$ cat src/rtl/dmem_arbiter.sv
// dmem_arbiter: round-robin arbiter serialising NCORES core data-memory ports onto one shared RAM port.
// Latency: request sampled in IDLE cycle t -> core_ack in cycle t+2+MEM_LAT; one access in flight at a time.
// Backpressure: a core holds rd/wr/addr/wdata until it sees core_ack; requests seen outside IDLE are ignored.
//
// Ports:
//   clk, rst_n             clock (rising edge) and asynchronous active-low reset
//   core_rd_i / core_wr_i  per-core read / write request, held until ack (rd+wr together = write)
//   core_addr_i            packed addresses, core i at [i*AW +: AW]
//   core_wdata_i           packed write data, core i at [i*DW +: DW]
//   core_lock_i            (DMEM_ARB_LOCK_EN only) keep ownership after this access completes
//   core_ack_o             one-hot single-cycle completion pulse
//   core_grant_o           one-hot owner of the access in flight, zero when idle
//   core_rdata_o           read data, broadcast, valid in the ack cycle and held afterwards
//   mem_addr_o/mem_wdata_o address / write data towards the RAM
//   mem_read_o/mem_write_o single-cycle RAM strobes, never both high
//   mem_rdata_i            RAM read data, valid MEM_LAT cycles after the read strobe edge
//
// Optional feature macro: DMEM_ARB_LOCK_EN adds core_lock_i, letting the owner keep the RAM
// across several accesses (atomic read-modify-write). Undefined: plain round robin.

module dmem_arbiter #(
    parameter int NCORES  = 2,
    parameter int AW      = 16,
    parameter int DW      = 16,
    parameter int MEM_LAT = 1
) (
    input  logic                 clk,
    input  logic                 rst_n,
    input  logic [NCORES-1:0]    core_rd_i,
    input  logic [NCORES-1:0]    core_wr_i,
    input  logic [NCORES*AW-1:0] core_addr_i,
    input  logic [NCORES*DW-1:0] core_wdata_i,
`ifdef DMEM_ARB_LOCK_EN
    input  logic [NCORES-1:0]    core_lock_i,
`endif
    output logic [NCORES-1:0]    core_ack_o,
    output logic [NCORES-1:0]    core_grant_o,
    output logic [DW-1:0]        core_rdata_o,
    output logic [AW-1:0]        mem_addr_o,
    output logic [DW-1:0]        mem_wdata_o,
    output logic                 mem_read_o,
    output logic                 mem_write_o,
    input  logic [DW-1:0]        mem_rdata_i
);

    localparam int IW = (NCORES > 1) ? $clog2(NCORES) : 1;
    localparam int CW = IW + 1;
    localparam int LW = (MEM_LAT > 1) ? $clog2(MEM_LAT + 1) : 1;

    typedef enum logic [1:0] {
        ST_IDLE   = 2'd0,
        ST_ACCESS = 2'd1,
        ST_WAIT   = 2'd2,
        ST_RESP   = 2'd3
    } state_t;

    state_t          state_q, state_d;
    logic [IW-1:0]   idx_q, idx_d;
    logic [IW-1:0]   rr_ptr_q, rr_ptr_d;
    logic [AW-1:0]   addr_q, addr_d;
    logic [DW-1:0]   wdata_q, wdata_d;
    logic            wr_q, wr_d;
    logic [LW-1:0]   lat_q, lat_d;
    logic [DW-1:0]   rdata_q, rdata_d;
`ifdef DMEM_ARB_LOCK_EN
    logic            lock_q, lock_d;
`endif

    logic [NCORES-1:0] req;
    logic [NCORES-1:0] eligible;
    logic [NCORES-1:0] idx_oh;
    logic              pick_vld;
    logic [IW-1:0]     pick_idx;
    logic [CW-1:0]     cand_w;
    logic [IW-1:0]     cand;

    assign req    = core_rd_i | core_wr_i;
    assign idx_oh = NCORES'(1) << idx_q;

`ifdef DMEM_ARB_LOCK_EN
    // While locked only the previous owner may win; idx_q still names it.
    assign eligible = lock_q ? (req & idx_oh) : req;
`else
    assign eligible = req;
`endif

    // Round-robin search starting at rr_ptr_q, wrapping modulo NCORES.
    always_comb begin
        pick_vld = 1'b0;
        pick_idx = '0;
        cand_w   = '0;
        cand     = '0;
        for (int k = 0; k < NCORES; k++) begin
            cand_w = {1'b0, rr_ptr_q} + CW'(k);
            if (cand_w >= CW'(NCORES)) begin
                cand_w = cand_w - CW'(NCORES);
            end
            cand = cand_w[IW-1:0];
            if (!pick_vld && eligible[cand]) begin
                pick_vld = 1'b1;
                pick_idx = cand;
            end
        end
    end

    // Next-state logic.
    always_comb begin
        state_d  = state_q;
        idx_d    = idx_q;
        rr_ptr_d = rr_ptr_q;
        addr_d   = addr_q;
        wdata_d  = wdata_q;
        wr_d     = wr_q;
        lat_d    = lat_q;
        rdata_d  = rdata_q;
`ifdef DMEM_ARB_LOCK_EN
        lock_d   = lock_q;
`endif
        case (state_q)
            ST_IDLE: begin
                if (pick_vld) begin
                    idx_d   = pick_idx;
                    addr_d  = core_addr_i[int'(pick_idx)*AW +: AW];
                    wdata_d = core_wdata_i[int'(pick_idx)*DW +: DW];
                    // A write wins when both rd and wr are raised.
                    wr_d    = core_wr_i[pick_idx];
                    state_d = ST_ACCESS;
                end
            end
            ST_ACCESS: begin
                lat_d   = '0;
                state_d = ST_WAIT;
            end
            ST_WAIT: begin
                if (lat_q == LW'(MEM_LAT - 1)) begin
                    // Last WAIT cycle: RAM data is valid now.
                    if (!wr_q) begin
                        rdata_d = mem_rdata_i;
                    end
                    state_d = ST_RESP;
                end else begin
                    lat_d = lat_q + LW'(1);
                end
            end
            ST_RESP: begin
                state_d = ST_IDLE;
`ifdef DMEM_ARB_LOCK_EN
                if (core_lock_i[idx_q]) begin
                    lock_d = 1'b1;
                end else begin
                    lock_d   = 1'b0;
                    rr_ptr_d = (idx_q == IW'(NCORES - 1)) ? '0 : idx_q + IW'(1);
                end
`else
                rr_ptr_d = (idx_q == IW'(NCORES - 1)) ? '0 : idx_q + IW'(1);
`endif
            end
            default: begin
                state_d = ST_IDLE;
            end
        endcase
    end

    always_ff @(posedge clk or negedge rst_n) begin
        if (!rst_n) begin
            state_q  <= ST_IDLE;
            idx_q    <= '0;
            rr_ptr_q <= '0;
            addr_q   <= '0;
            wdata_q  <= '0;
            wr_q     <= 1'b0;
            lat_q    <= '0;
            rdata_q  <= '0;
`ifdef DMEM_ARB_LOCK_EN
            lock_q   <= 1'b0;
`endif
        end else begin
            state_q  <= state_d;
            idx_q    <= idx_d;
            rr_ptr_q <= rr_ptr_d;
            addr_q   <= addr_d;
            wdata_q  <= wdata_d;
            wr_q     <= wr_d;
            lat_q    <= lat_d;
            rdata_q  <= rdata_d;
`ifdef DMEM_ARB_LOCK_EN
            lock_q   <= lock_d;
`endif
        end
    end

    // Outputs decode straight from registered state, so they are zero during reset.
    assign core_grant_o = (state_q != ST_IDLE) ? idx_oh : '0;
    assign core_ack_o   = (state_q == ST_RESP) ? idx_oh : '0;
    assign mem_read_o   = (state_q == ST_ACCESS) && !wr_q;
    assign mem_write_o  = (state_q == ST_ACCESS) && wr_q;
    assign mem_addr_o   = addr_q;
    assign mem_wdata_o  = wdata_q;
    assign core_rdata_o = rdata_q;

    a_ack_onehot: assert property (@(posedge clk) disable iff (!rst_n) $onehot0(core_ack_o));
    a_grant_onehot: assert property (@(posedge clk) disable iff (!rst_n) $onehot0(core_grant_o));
    a_strobe_excl: assert property (@(posedge clk) disable iff (!rst_n) !(mem_read_o && mem_write_o));

endmodule

$ cat config.mk
export PLATFORM = asap7
export DESIGN_NAME = dmem_arbiter
export DESIGN_NICKNAME = d
export VERILOG_FILES = /design/src/rtl/dmem_arbiter.sv
export SDC_FILE = /design/constraint.sdc
export NUM_CORES = 1
export LEC_CHECK = 0
export ABC_CLOCK_PERIOD_IN_PS = 350
export BUFFER_PORTS_ARGS = -buffer_cell BUFx2_ASAP7_75t_R
export CAP_MARGIN = 40
export CORE_MARGIN = 1
export CORE_UTILIZATION = 50
export CORNER = BC
export DETAILED_ROUTE_END_ITERATION = 12
export PLACE_DENSITY = 0.84
export SLEW_MARGIN = 30
export SYNTH_ARGS = -nofsm -noshare
export SYNTH_HDL_FRONTEND = slang
export SYNTH_SLANG_ARGS = --single-unit
export TNS_END_PERCENT = 30
$ cat constraint.sdc
# times in ps, capacitances in fF
create_clock -name clk -period 350 [get_ports clk]
set_input_delay 105 -clock clk [delete_from_list [all_inputs] [get_ports clk]]
set_output_delay 105 -clock clk [all_outputs]
set_load 0.5 [all_outputs]
Yosys cells after proc, flatten, opt, wreduce, memory -nomap -nowiden
Index checks and enable logic that the tools add are counted.
W data, S select, Z words.
{ "totals": {"regBits": 54} }
{ "classes": {"addsub": 5, "magnitude_cmp": 5, "n_eq_ne": 5, "shifts": 3, "n_mux": 20, "bitwise": 3, "reduce_logical": 11} }
{ "op_table": {"columns": ["operator", "count"], "rows": [
  ["$shiftx A32 B6 Y16", 2],
  ["$mux W1", 14],
  ["$mux W2", 4],
  ["$pmux W2 S4", 1],
  ["$lt A1 B2 Y1 const B", 3],
  ["$eq A2 B2 Y1 const B", 2],
  ["$ne A2 B2 Y1 const B", 2],
  ["$reduce_and A2 Y1", 2],
  ["$reduce_bool A2 Y1", 2],
  ["$logic_and A1 B1 Y1", 3],
  ["$reduce_and A3 Y1", 1],
  ["$add A1 B1 Y1 const B", 2],
  ["$add A1 B1 Y2 const B", 1],
  ["$eq A2 B1 Y1 const B", 1],
  ["$ge A1 B2 Y1 const B", 1],
  ["$ge A2 B2 Y1 const B", 1],
  ["$logic_not A1 Y1", 2],
  ["$logic_not A2 Y1", 1],
  ["$not A1 Y1", 2],
  ["$or A2 B2 Y2", 1],
  ["$pmux W1 S2", 1],
  ["$shl A1 B1 Y2 const A", 1],
  ["$sub A1 B1 Y1 const B", 2]
]} }

Longest topological paths before layout
Gate-level depths: netlist of run 1.
{ "logic_depth": {"depth_word": 10, "mapped_depth": 6} }

Worst setup path before layout of run 1
OpenSTA, ideal clock, no wires.
{ "synth_timing": {"kind": "input to register", "start": "in core_rd_i[1]", "end": "reg wdata_q[6] (netlist: mem_wdata_o[6])", "setup_ps": 15.4, "t_arrival_ps": 213.7, "t_required_ps": 334.6, "slack_ps": 120.9, "path_stages": 6, "n_path_buf": 3, "path_cell_list": "BUFx4f > OR4x1 > BUFx6f > BUFx4f > OA211x2 > AOI22x1"} }
{ "synth_via": {"elab_chain_cells": 8, "elab_cells_between_ends": 13, "classes_between": "1 x shift; 8 x mux; 1 x bitwise; 3 x reduce/logical"} }
{ "synth_lines": {"columns": ["element", "line", "rtl"], "rows": [
  ["start, declared", "29", "input logic [NCORES-1:0] core_rd_i,"],
  ["$or A2 B2 Y2 (*)", "77", "assign req = core_rd_i | core_wr_i;"],
  ["$mux W1 (not written as such) (2 in a row)", "99", "if (!pick_vld && eligible[cand]) begin"],
  ["$mux W1", "99", null],
  ["$logic_not A1 Y1", "99", null],
  ["$logic_and A1 B1 Y1", "99", null],
  ["$mux W1", "99", null],
  ["$shiftx A32 B6 Y16 / $reduce_and A2 Y1 (equally long branches)", null, null],
  ["end signal, assigned", "182", "wdata_q <= wdata_d;"],
  ["end, declared", "61", "logic [DW-1:0] wdata_q, wdata_d;"]
]} }
Mark *: on every way between the ends. The rest lies on a longest branch, timed or not. The select of a mux whose other input is x is not followed.
A chain may end at the register's enable or synchronous reset.

Final worst setup path of run 1
{ "layout_timing": {"start": "reg state_q[1]", "end": "out core_grant_o[1]"} }
{ "layout_via": {"elab_chain_cells": 2} }
{ "layout_lines": {"columns": ["element", "line", "rtl"], "rows": [
  ["start, declared", "57", "state_t state_q, state_d;"],
  ["start signal, assigned", "178", "state_q <= state_d;"],
  ["$reduce_bool A2 Y1", "193", "assign core_grant_o = (state_q != ST_IDLE) ? idx_oh : '0;"],
  ["$mux W2", "193", null],
  ["end, declared", "37", "output logic [NCORES-1:0] core_grant_o,"]
]} }
No other way between the ends.

==> PnR_summary.wiki, run 1 <==
{| class="wikitable"
! Metric !! Value
|-
| Full die area || 138 um^2
|-
| Count of unique library cells instantiated by Yosys || 22
|-
| M2 Wirelength || between 300 and 400 um
|-
| Per-cell via count in the routed design || roughly 6.7
|-
| Clock buffers created by TritonCTS || 5
|-
| Maximum vdd ir drop || between 5 and 6 mV
|-
| Largest net degree at the start of global routing || 54
|-
| Total core area || 91.9 um^2
|-
| Post-route setup TNS || 0 ps
|-
| Core utilization of the finished layout || 0.653
|-
| Relative slew slack || 0.422
|-
| Worst Hold Path EP || mem_addr_o[11]
|-
| Share of Yosys cell area claimed by the top area cell type || 0.422
|-
| GRT Resource Usage Total || 0.0992
|-
| Port Buf Inserts || around 140
|-
| Number of fillers in the final layout || 489
|-
| Final layout net count || 615
|-
| Worst Setup Path Type || flip-flop to output pin
|-
| Start point of the worst min-delay path || mem_addr_o[11]
|-
| Required time of the critical path || 245 ps
|-
| Commonest cells in the synthesized netlist || INVx1_ASAP7_75t_R, DFFASRHQNx1_ASAP7_75t_R, AO21x1_ASAP7_75t_R
|-
| Share of layout cells above drive strength 1 || 0.367
|-
| Dpl ws || 60.6 ps
|-
| Synth-to-Final Area Change || 26.1%
|-
| Layout Skew || approximately 3.8 ps
|-
| Min cycle time layout || 304 ps
|-
| Yosys Warn Count || 1
|-
| Power Total || 1280 uW
|-
| Clock tree from TritonCTS || done
|-
| Number of max-slew violations in the final report || 0
|-
| Transition time of the tightest slew-check pin || 185 ps
|-
| Placed cell count || between 500 and 600
|-
| Post-CTS Resized || 0
|-
| Remaining Overflow, GRT || 0
|-
| End of the worst register-to-register path || mem_addr_o[0]
|-
| R2R Path Start || state_q[1]
|-
| Maximum count of clock buffers along a single path || 2
|-
| Clock Root Buffer || BUFx2_ASAP7_75t_R
|-
| Initial detailed-routing violation count || 93
|-
| Std-Cell Rows || 35
|-
| Final standard cell count with taps included and fillers excluded || approximately 600
|-
| Clock latency at the later pin of the worst-skew pair || between 40 and 50 ps
|-
| Max cap viols || 0
|-
| Top achievable clock speed || 3.29 GHz
|-
| Result of the run || finished, final reports clean
|-
| DRT antenna net count || 0
|-
| Drc violations || 0
|-
| Average routed wire per standard cell || 1.86 um
|-
| Post-Synthesis Cells || around 360
|-
| Initial core utilization || 0.518
|-
| H-Tree Depth || 2
|-
| Die outline width || 11.8 um
|-
| Detailed-placement wirelength estimate || 846 um
|-
| Vias in the first global route || 3947
|-
| Sequential share of the synthesized area || 0.422
|-
| Reg2reg path depth || 4
|-
| Worst-path clk slew || roughly 34 ps
|-
| Final Hold Vio Count || 0
|-
| Final period util || 0.870
|-
| Highest net fanout along the worst path || 37
|-
| Post-CTS Setup Inserts || 0
|-
| Clock sink total || 53
|-
| Area of the mapped netlist || 47.6 um^2
|-
| # setup viols final || 0
|-
| Seq cells post-synth || 53
|-
| Power density over the cells || 21300 mW/mm^2
|-
| Worst hold path type || flip-flop to flip-flop
|-
| Total via count after detailed routing || 4023
|-
| Number of cells traversed by the worst hold path || 1
|-
| First-pass DRT Iterations || 4
|-
| Register-to-register setup slack || 126 ps
|-
| PnR worst setup slack || 45.6 ps
|-
| Dominant register cell in the synthesized netlist || DFFASRHQNx1_ASAP7_75t_R
|-
| Aggregate routed wire length || 1110 um
|-
| Total of hold buffers inserted after clock tree synthesis || 0
|-
| Crit path arrival time || about 200 ps
|-
| Sort of element at the start of the critical path || flip-flop
|-
| DR WL M3 || ~550 um
|-
| Top-count cell post-synth || INVx1_ASAP7_75t_R
|-
| Die Y-Extent || about 12 um
|-
| Global-route wire length before repair || 1800 um
|-
| Unrepaired setup endpoints after global routing || false
|-
| WL M4 || 134 um
|-
| Library cell with the largest summed area after synthesis || DFFASRHQNx1_ASAP7_75t_R
|-
| Final RePlAce weighted congestion || 0.552
|-
| Endpoint type of the worst setup path || output pin
|-
| Number of antenna diodes || 0
|-
| Num ports || 140
|-
| Synthesized area per cell || 0.133 um^2
|-
| Pleak || 0.0269 uW
|-
| Share of synthesized flip-flops with an asynchronous set or reset || 1.00
|-
| Leading post-synthesis cells by cell area || DFFASRHQNx1_ASAP7_75t_R, AOI22x1_ASAP7_75t_R, AO21x1_ASAP7_75t_R
|}
[layout make-up]
cell class | instances | area [um^2] | share of cell area
Clock buffer | 6 | 0.598 | 0.00996
Clock inverter | 1 | 0.0729 | 0.00122
Inverter | 87 | 3.81 | 0.0634
Multi-Input combinational cell | 183 | 20.3 | 0.338
Sequential cell | 53 | 20.1 | 0.335
Tap cell | 70 | 2.04 | 0.0340
Tie cell | 53 | 2.32 | 0.0386
Timing Repair Buffer | 146 | 10.8 | 0.180
[worst max-delay path, stage by stage, from the launching register on]
cell and delay, ps:
DFFASRHQNx1_ASAP7_75t_R 65, AND2x2_ASAP7_75t_R 53, NOR2x1_ASAP7_75t_R 17, BUFx2_ASAP7_75t_R 17
[worst max path at each step]
stage,from,to,slack (ps),depth (start not counted)
after floorplan,core_rd_i[1],mem_wdata_o[6],121,6
after global placement,core_wr_i[1],idx_q,62,5
after detailed placement,core_wr_i[1],idx_q,61,5
after CTS,state_q[1],core_grant_o[0],47,3
after global routing,state_q[1],core_grant_o[0],37,3
final,state_q[1],core_grant_o[1],46,3
[flip-flops by register name, summed over array words and instances, names as in the netlist]
signal	flops
mem_wdata_o	16
rr_ptr_q	1
core_rdata_o	16
idx_q	1
mem_addr_o	16
state_q	2
wr_q	1
[cells in the final DEF, fill, tap and decap left out, types with 3 or more instances in the layout]
| master | n |
|---|---|
| NOR2x1_ASAP7_75t_R | 4 |
| BUFx3_ASAP7_75t_R | 6 |
| AND4x1_ASAP7_75t_R | 16 |
| AOI22x1_ASAP7_75t_R | 33 |
| OAI21x1_ASAP7_75t_R | 33 |
| INVx1_ASAP7_75t_R | 87 |
| OA211x2_ASAP7_75t_R | 33 |
| TIEHIx1_ASAP7_75t_R | 53 |
| DFFASRHQNx1_ASAP7_75t_R | 53 |
| BUFx2_ASAP7_75t_R | 144 |
| AND3x1_ASAP7_75t_R | 3 |
| AO21x1_ASAP7_75t_R | 50 |
[report_power, final]
part	switching [uW]	total (uW)	internal, uW
Sequential	93.9	499	405
Combinational	327	666	339
Clock	69.7	111	40.8
Total	490	1280	785
[routing by layer]
layer | vias to the layer above | part of all wire | global-route usage
M1 | 1495 | - | -
M2 | 2146 | 0.32 | 0.205
M3 | 305 | 0.49 | 0.210
M4 | 77 | 0.12 | 0.0345
M5 | 0 | 0.066 | 0.0357
M6 | 0 | 0 | 0
M7 | - | 0 | 0
[per-stage QoR]
step	hold WS [ps]	instance area (um^2)
floorplan	37.1	49.8
global placement	38.3	59.3
detailed placement	38.5	59.3
CTS	38.4	60.0
global route	39.0	60.0
finish	38.4	60.0
[cell families (layout without fill, tap and decap cells)]
group / Yosys count / in the layout / synth area share
buffers and inverters: 121 / 240 / 0.151
and+or+nand+nor: 31 / 31 / 0.0635
other: 1 / 53 / 0.000920
AOI/OAI and AO/OA: 151 / 151 / 0.359
DFF: 53 / 53 / 0.422
xor gates and xnor gates: 1 / 1 / 0.00337
Note: power is estimated with default switching activity, not from simulation.
==> inputs of run 2 (changes only) <==
--- a/config.mk
+++ b/config.mk
@@ -8,12 +8,14 @@
 export ABC_CLOCK_PERIOD_IN_PS = 350
 export BUFFER_PORTS_ARGS = -buffer_cell BUFx2_ASAP7_75t_R
 export CAP_MARGIN = 40
+export CELL_PAD_IN_SITES_DETAIL_PLACEMENT = 0
+export CELL_PAD_IN_SITES_GLOBAL_PLACEMENT = 1
 export CORE_MARGIN = 1
-export CORE_UTILIZATION = 50
+export CORE_UTILIZATION = 42
 export CORNER = BC
 export DETAILED_ROUTE_END_ITERATION = 12
-export PLACE_DENSITY = 0.84
-export SLEW_MARGIN = 30
+export PLACE_DENSITY = 0.91
+export SLEW_MARGIN = 20
 export SYNTH_ARGS = -nofsm -noshare
 export SYNTH_HDL_FRONTEND = slang
 export SYNTH_SLANG_ARGS = --single-unit
==> run 2 against run 1 <==
Combinational power decreased by 0.6%. Global-route usage shrank 1.5 points. Worst setup slack better by 3.7 ps. Sequential power is essentially flat. Final area is 0.85% higher. Sequential cell count is the same. Wire length up 0.45%. Critical endpoint unchanged. Non-clock buffer count grew 1. Via count decreased by 2.7%. Register-to-register slack improved by 11 ps. Maximum frequency rose by 1.2%. Clock skew grew 0.67 ps.
==> PnR_summary.wiki, run 2 (synthesis gave the netlist of run 1 again) <==
{| class="wikitable"
! Metric !! Value
|-
| Result of the run || finished, final reports clean
|-
| Full die area || 160 um^2
|-
| Sort of element at the start of the critical path || flip-flop
|-
| Detailed-placement wirelength estimate || approximately 830 um
|-
| Layout Skew || 4.45 ps
|-
| Dpl ws || 61.6 ps
|-
| Initial detailed-routing violation count || 76
|-
| Number of antenna diodes || 0
|-
| Capture point of the worst path || core_grant_o[1]
|-
| Vias in the first global route || 3831
|-
| Maximum vdd ir drop || 7.68 mV
|-
| Die Y-Extent || around 13 um
|-
| Num ports || 140
|-
| Average routed wire per standard cell || 1.84 um
|-
| Remaining Overflow, GRT || 0
|-
| Number of fillers in the final layout || 652
|-
| Total core area || around 110 um^2
|-
| End of the worst register-to-register path || idx_q
|-
| R2R Path Start || state_q[1]
|-
| Delay of the slowest critical-path stage || approximately 66 ps
|-
| # setup viols final || 0
|-
| Post-route setup TNS || 0 ps
|-
| Aggregate routed wire length || ~1100 um
|-
| Startpoint of the worst setup timing path || state_q[1]
|-
| Total via count after detailed routing || 3914
|-
| Share of layout cells above drive strength 1 || 0.369
|-
| Initial core utilization || 0.427
|-
| Total of hold buffers inserted after clock tree synthesis || 0
|-
| Synth-to-Final Area Change || 27.2%
|-
| Endpoint type of the worst setup path || output pin
|-
| WL M4 || 130 um
|-
| Crit path arrival time || 196 ps
|-
| Relative slew slack || 0.667
|-
| Max cap viols || 0
|-
| Top achievable clock speed || 3.33 GHz
|-
| Most frequent cells in the layout || BUFx2_ASAP7_75t_R, INVx1_ASAP7_75t_R, DFFASRHQNx1_ASAP7_75t_R, TIEHIx1_ASAP7_75t_R, AO21x1_ASAP7_75t_R
|-
| Final layout net count || 616
|-
| Final period util || 0.859
|-
| Share of total power in sequential cells || 0.391
|-
| Cell at the slowest stage of the critical path || DFFASRHQNx1_ASAP7_75t_R
|-
| Switching pwr || 487 uW
|-
| Drc violations || 0
|-
| Critical path buffers and inverters || 1
|-
| Share of total power in the clock network || 0.087
|-
| Worst Setup Path Type || flip-flop to output pin
|-
| Reg2reg path depth || 4
|-
| Clock Root Buffer || BUFx2_ASAP7_75t_R
|-
| Largest net degree at the start of global routing || 54
|-
| Min cycle time layout || 301 ps
|-
| Ordered cell list for the critical path || AND2x2 -> NOR2x1 -> BUFx2
|-
| Std-Cell Rows || 39
|-
| H-Tree Depth || 2
|-
| Power density over the cells || 21000 mW/mm^2
|-
| First-pass DRT Iterations || 4
|-
| Final RePlAce weighted congestion || 0.533
|-
| Register-to-register setup slack || ~140 ps
|-
| Pleak || 0.0270 uW
|-
| Worst hold path type || flip-flop to flip-flop
|-
| Switching Share || 0.384
|-
| P_int || 782 uW
|-
| Commonest non-fill, non-tap cell in the layout || BUFx2_ASAP7_75t_R
|-
| Maximum count of clock buffers along a single path || 2
|-
| Highest net fanout along the worst path || 37
|-
| PnR worst setup slack || 49.3 ps
|-
| Critical path depth || 3
|-
| Clock buffers created by TritonCTS || 5
|-
| Unrepaired setup endpoints after global routing || false
|-
| Die outline width || 12.6 um
|-
| Per-cell via count in the routed design || 6.43
|-
| GRT Resource Usage Total || 0.0844
|-
| Post-CTS Setup Inserts || 0
|-
| CP delay by family, top || simple AND/OR/NAND/NOR gates
|-
| Clock latency at the later pin of the worst-skew pair || 43 ps
|-
| Logic gate share of total power || 0.522
|-
| Number of max-slew violations in the final report || 0
|-
| Transition time of the tightest slew-check pin || 106 ps
|-
| Global-route wire length before repair || 1780 um
|-
| Clock sink total || 53
|-
| Post-CTS Resized || 0
|-
| DRT antenna net count || 0
|-
| Required time of the critical path || 245 ps
|-
| Worst-path clk slew || 34 ps
|-
| DR WL M3 || 519 um
|-
| Final Hold Vio Count || 0
|-
| Clock tree from TritonCTS || done
|-
| Port Buf Inserts || 139
|-
| M2 Wirelength || 416 um
|}
## run 2: cell count changes in the layout (fill, tap and decap cells not counted), sizes merged
cell,before,now
BUF,152,154
## run 2: final cells by class
type | count | area [um^2] | area share
repair buffers | 147 | 11.1 | 0.183
tie cells | 53 | 2.32 | 0.0383
flip-flops and latches | 53 | 20.1 | 0.332
clock inverters | 1 | 0.0729 | 0.00120
inverters | 87 | 3.81 | 0.0629
well taps | 78 | 2.27 | 0.0376
clock buffers | 7 | 0.612 | 0.0101
multi-input cells | 183 | 20.3 | 0.335
## run 2: worst min path at each step
| stage | start | slack, ps | cells after the start | end |
|---|---|---|---|---|
| 3_3_place_gp | mem_addr_o[5] | 38 | 1 | mem_addr_o[5] |
| 5_1_grt | mem_addr_o[15] | 39 | 1 | mem_addr_o[15] |
| 4_1_cts | mem_wdata_o[2] | 38 | 1 | mem_wdata_o[2] |
| 2_1_floorplan | mem_addr_o[0] | 37 | 1 | mem_addr_o[0] |
| 3_5_place_dp | mem_addr_o[5] | 38 | 1 | mem_addr_o[5] |
| 6_report | mem_wdata_o[2] | 38 | 1 | mem_wdata_o[2] |
## run 2: power groups by stage
| stage | Sequential, uW | Combinational (uW) | Clock, uW |
|---|---|---|---|
| global placement | 503 | 656 | 0 |
| detailed placement | 505 | 664 | 0 |
| floorplan | 478 | 523 | 0 |
| finish | 496 | 662 | 110 |
| CTS | 497 | 665 | 112 |
| global route | 505 | 701 | 118 |
## run 2: stage by stage
stage / hold WS (ps) / std cells / instance area [um^2] / total power (uW) / utilization
5_1_grt: 39.5 / 609 / 60.5 / 1320 / 0.543
3_5_place_dp: 38.5 / 600 / 59.5 / 1170 / 0.534
4_1_cts: 38.4 / 608 / 60.2 / 1270 / 0.540
3_3_place_gp: 38.3 / 600 / 59.5 / 1160 / 0.534
2_1_floorplan: 37.1 / 410 / 49.8 / 1000 / -
6_report: 37.9 / 609 / 60.5 / 1270 / 0.543
## run 2: per-layer routing
metal	share of wire	global-route usage
M4	0.12	0.0355
M3	0.46	0.163
M2	0.37	0.190
M7	0	0
M6	0	0
M5	0.047	0.0278
## run 2: worst reg2reg max path, delay by kind of cell (launching register included)
family                 cells  stage delay, ps
AND/OR/NAND/NOR            2              78
flip-flops                 1              66
buffers and inverters      1              34
AO/OA/AOI/OAI              1              23
==> inputs of run 3 (changes only) <==
--- a/config.mk
+++ b/config.mk
@@ -14,7 +14,7 @@
 export CORE_UTILIZATION = 42
 export CORNER = BC
 export DETAILED_ROUTE_END_ITERATION = 12
-export PLACE_DENSITY = 0.91
+export PLACE_DENSITY_LB_ADDON = 0.12
 export SLEW_MARGIN = 20
 export SYNTH_ARGS = -nofsm -noshare
 export SYNTH_HDL_FRONTEND = slang
==> run 3 against run 2 <==
Non-clock buffer count did not move. Final area rose by 0.12%. Die area did not move.
==> PnR_summary.wiki, run 3 (synthesis gave the netlist of run 1 again) <==
{| class="wikitable"
! Metric !! Value
|-
| Start point of the worst min-delay path || mem_addr_o[7]
|-
| Power Total || 1280 uW
|-
| Drc violations || 0
|-
| Die Y-Extent || 12.6 um
|-
| Number of fillers in the final layout || roughly 680
|-
| Final RePlAce weighted congestion || 0.536
|-
| Clock latency at the later pin of the worst-skew pair || 44 ps
|-
| Delay of the slowest critical-path stage || around 66 ps
|-
| Result of the run || finished, final reports clean
|-
| Transition time of the tightest slew-check pin || 120 ps
|-
| Maximum vdd ir drop || 8.47 mV
|-
| Cell at the slowest stage of the critical path || DFFASRHQNx1_ASAP7_75t_R
|-
| Endpoint type of the worst setup path || output pin
|-
| GRT Resource Usage Total || 0.0890
|-
| # setup viols final || 0
|-
| Clock buffers created by TritonCTS || 5
|-
| Number of antenna diodes || 0
|-
| Num ports || 140
|-
| Post-route setup TNS || 0 ps
|-
| Worst hold path type || flip-flop to flip-flop
|-
| Vias in the first global route || 3922
|-
| Number of max-slew violations in the final report || 0
|-
| Power density over the cells || 21100 mW/mm^2
|-
| Aggregate routed wire length || 1180 um
|-
| Worst Setup Path Type || flip-flop to output pin
|-
| Initial core utilization || 0.427
|-
| Clock Root Buffer || BUFx2_ASAP7_75t_R
|-
| Ordered cell list for the critical path || AND2x2 -> NOR2x1 -> BUFx2
|-
| Total of hold buffers inserted after clock tree synthesis || 0
|-
| Initial detailed-routing violation count || 90
|-
| Full die area || 160 um^2
|-
| Unrepaired setup endpoints after global routing || false
|-
| Total via count after detailed routing || roughly 4k
|-
| Global-route wire length before repair || roughly 1900 um
|-
| Std-Cell Rows || 39
|-
| Crit path arrival time || about 200 ps
|-
| Remaining Overflow, GRT || 0
|-
| Port Buf Inserts || between 100 and 150
|-
| Total core area || 111 um^2
|-
| Post-CTS Setup Inserts || 0
|-
| Clock sink total || 53
|-
| Die outline width || approximately 13 um
|-
| Placed Area || 59.6 um^2
|-
| Pleak || 0.0272 uW
|-
| Average routed wire per standard cell || 1.93 um
|-
| Final Hold Vio Count || 0
|-
| Detailed-placement wirelength estimate || just over 800 um
|-
| Layout Skew || 4.14 ps
|-
| Startpoint of the worst setup timing path || state_q[1]
|-
| Commonest non-fill, non-tap cell in the layout || BUFx2_ASAP7_75t_R
|-
| Relative slew slack || 0.624
|-
| Maximum count of clock buffers along a single path || 2
|-
| First-pass DRT Iterations || 3
|-
| DRT antenna net count || 0
|-
| Highest net fanout along the worst path || 37
|-
| Synth-to-Final Area Change || 27.4%
|-
| Most frequent cells in the layout || BUFx2_ASAP7_75t_R, INVx1_ASAP7_75t_R, DFFASRHQNx1_ASAP7_75t_R, TIEHIx1_ASAP7_75t_R, AO21x1_ASAP7_75t_R
|-
| Required time of the critical path || around 250 ps
|-
| Clock tree from TritonCTS || done
|-
| Per-cell via count in the routed design || approximately 6.6
|-
| Top achievable clock speed || 3.27 GHz
|-
| Share of layout cells above drive strength 1 || 0.369
|-
| Max cap viols || 0
|-
| Final period util || 0.875
|-
| Largest net degree at the start of global routing || between 50 and 60
|-
| CP delay by family, top || simple AND/OR/NAND/NOR gates
|-
| R2R Path Start || state_q[1]
|-
| H-Tree Depth || 2
|-
| Min cycle time layout || 306 ps
|-
| Final layout net count || 616
|-
| Worst-path clk slew || 37 ps
|-
| Post-CTS Resized || 0
|-
| Critical path buffers and inverters || 1
|-
| Summed area of non-filler cells in the final layout || 60.6 um^2
|-
| Sort of element at the start of the critical path || flip-flop
|}
run 3: metal layers:
metal  track usage  vias to the layer above  routed length, um
M7               0                        -                  0
M5          0.0331                        0                 66
M2           0.201                     2152                448
M6               0                        0                  0
M1               -                     1498                  -
M3           0.169                      265                546
M4          0.0377                       83                117
run 3: layout make-up:
class | count | area [um^2] | area share
clock buffer | 6 | 0.539 | 0.00890
clock inverter | 2 | 0.160 | 0.00265
inverter | 87 | 3.81 | 0.0628
multi-input combinational | 183 | 20.3 | 0.335
sequential | 53 | 20.1 | 0.332
tap | 78 | 2.27 | 0.0375
tie | 53 | 2.32 | 0.0383
timing repair buffer | 147 | 11.1 | 0.184
run 3: worst register-to-register path: stages, from the launching register on:
cell and delay [ps]:
DFFASRHQNx1_ASAP7_75t_R 66, AND2x2_ASAP7_75t_R 52, NAND2x2_ASAP7_75t_R 75, BUFx6f_ASAP7_75t_R 35, AOI22x1_ASAP7_75t_R 12
run 3: final timing paths:
kind                              endpoint  slack (ps)  cells after the start
max                        core_grant_o[0]          44                      3
max reg2reg                 mem_wdata_o[0]         107                      4
max in group asynchronous   mem_wdata_o[8]         227                      2
min                          mem_addr_o[7]          38                      1
min reg2reg                  mem_addr_o[7]          38                      1
min in group asynchronous   mem_wdata_o[3]          64                      1
run 3: through the flow:
step / std cells / utilization / worst slack [ps] / hold slack (ps)
6_report: 609 / 0.544 / 43.9 / 38.0
5_1_grt: 609 / 0.544 / 30.2 / 38.3
4_1_cts: 608 / 0.541 / 40.4 / 37.8
3_5_place_dp: 600 / 0.534 / 73.6 / 38.4
2_1_floorplan: 410 / - / 121 / 37.1
3_3_place_gp: 600 / 0.534 / 74.3 / 38.4
run 3: power breakdown:
group	leakage (uW)	switching [uW]	internal, uW	total, uW
Clock	0.000484	77.4	36.4	114
Sequential	0.00632	91.3	404	496
Combinational	0.0204	327	342	670
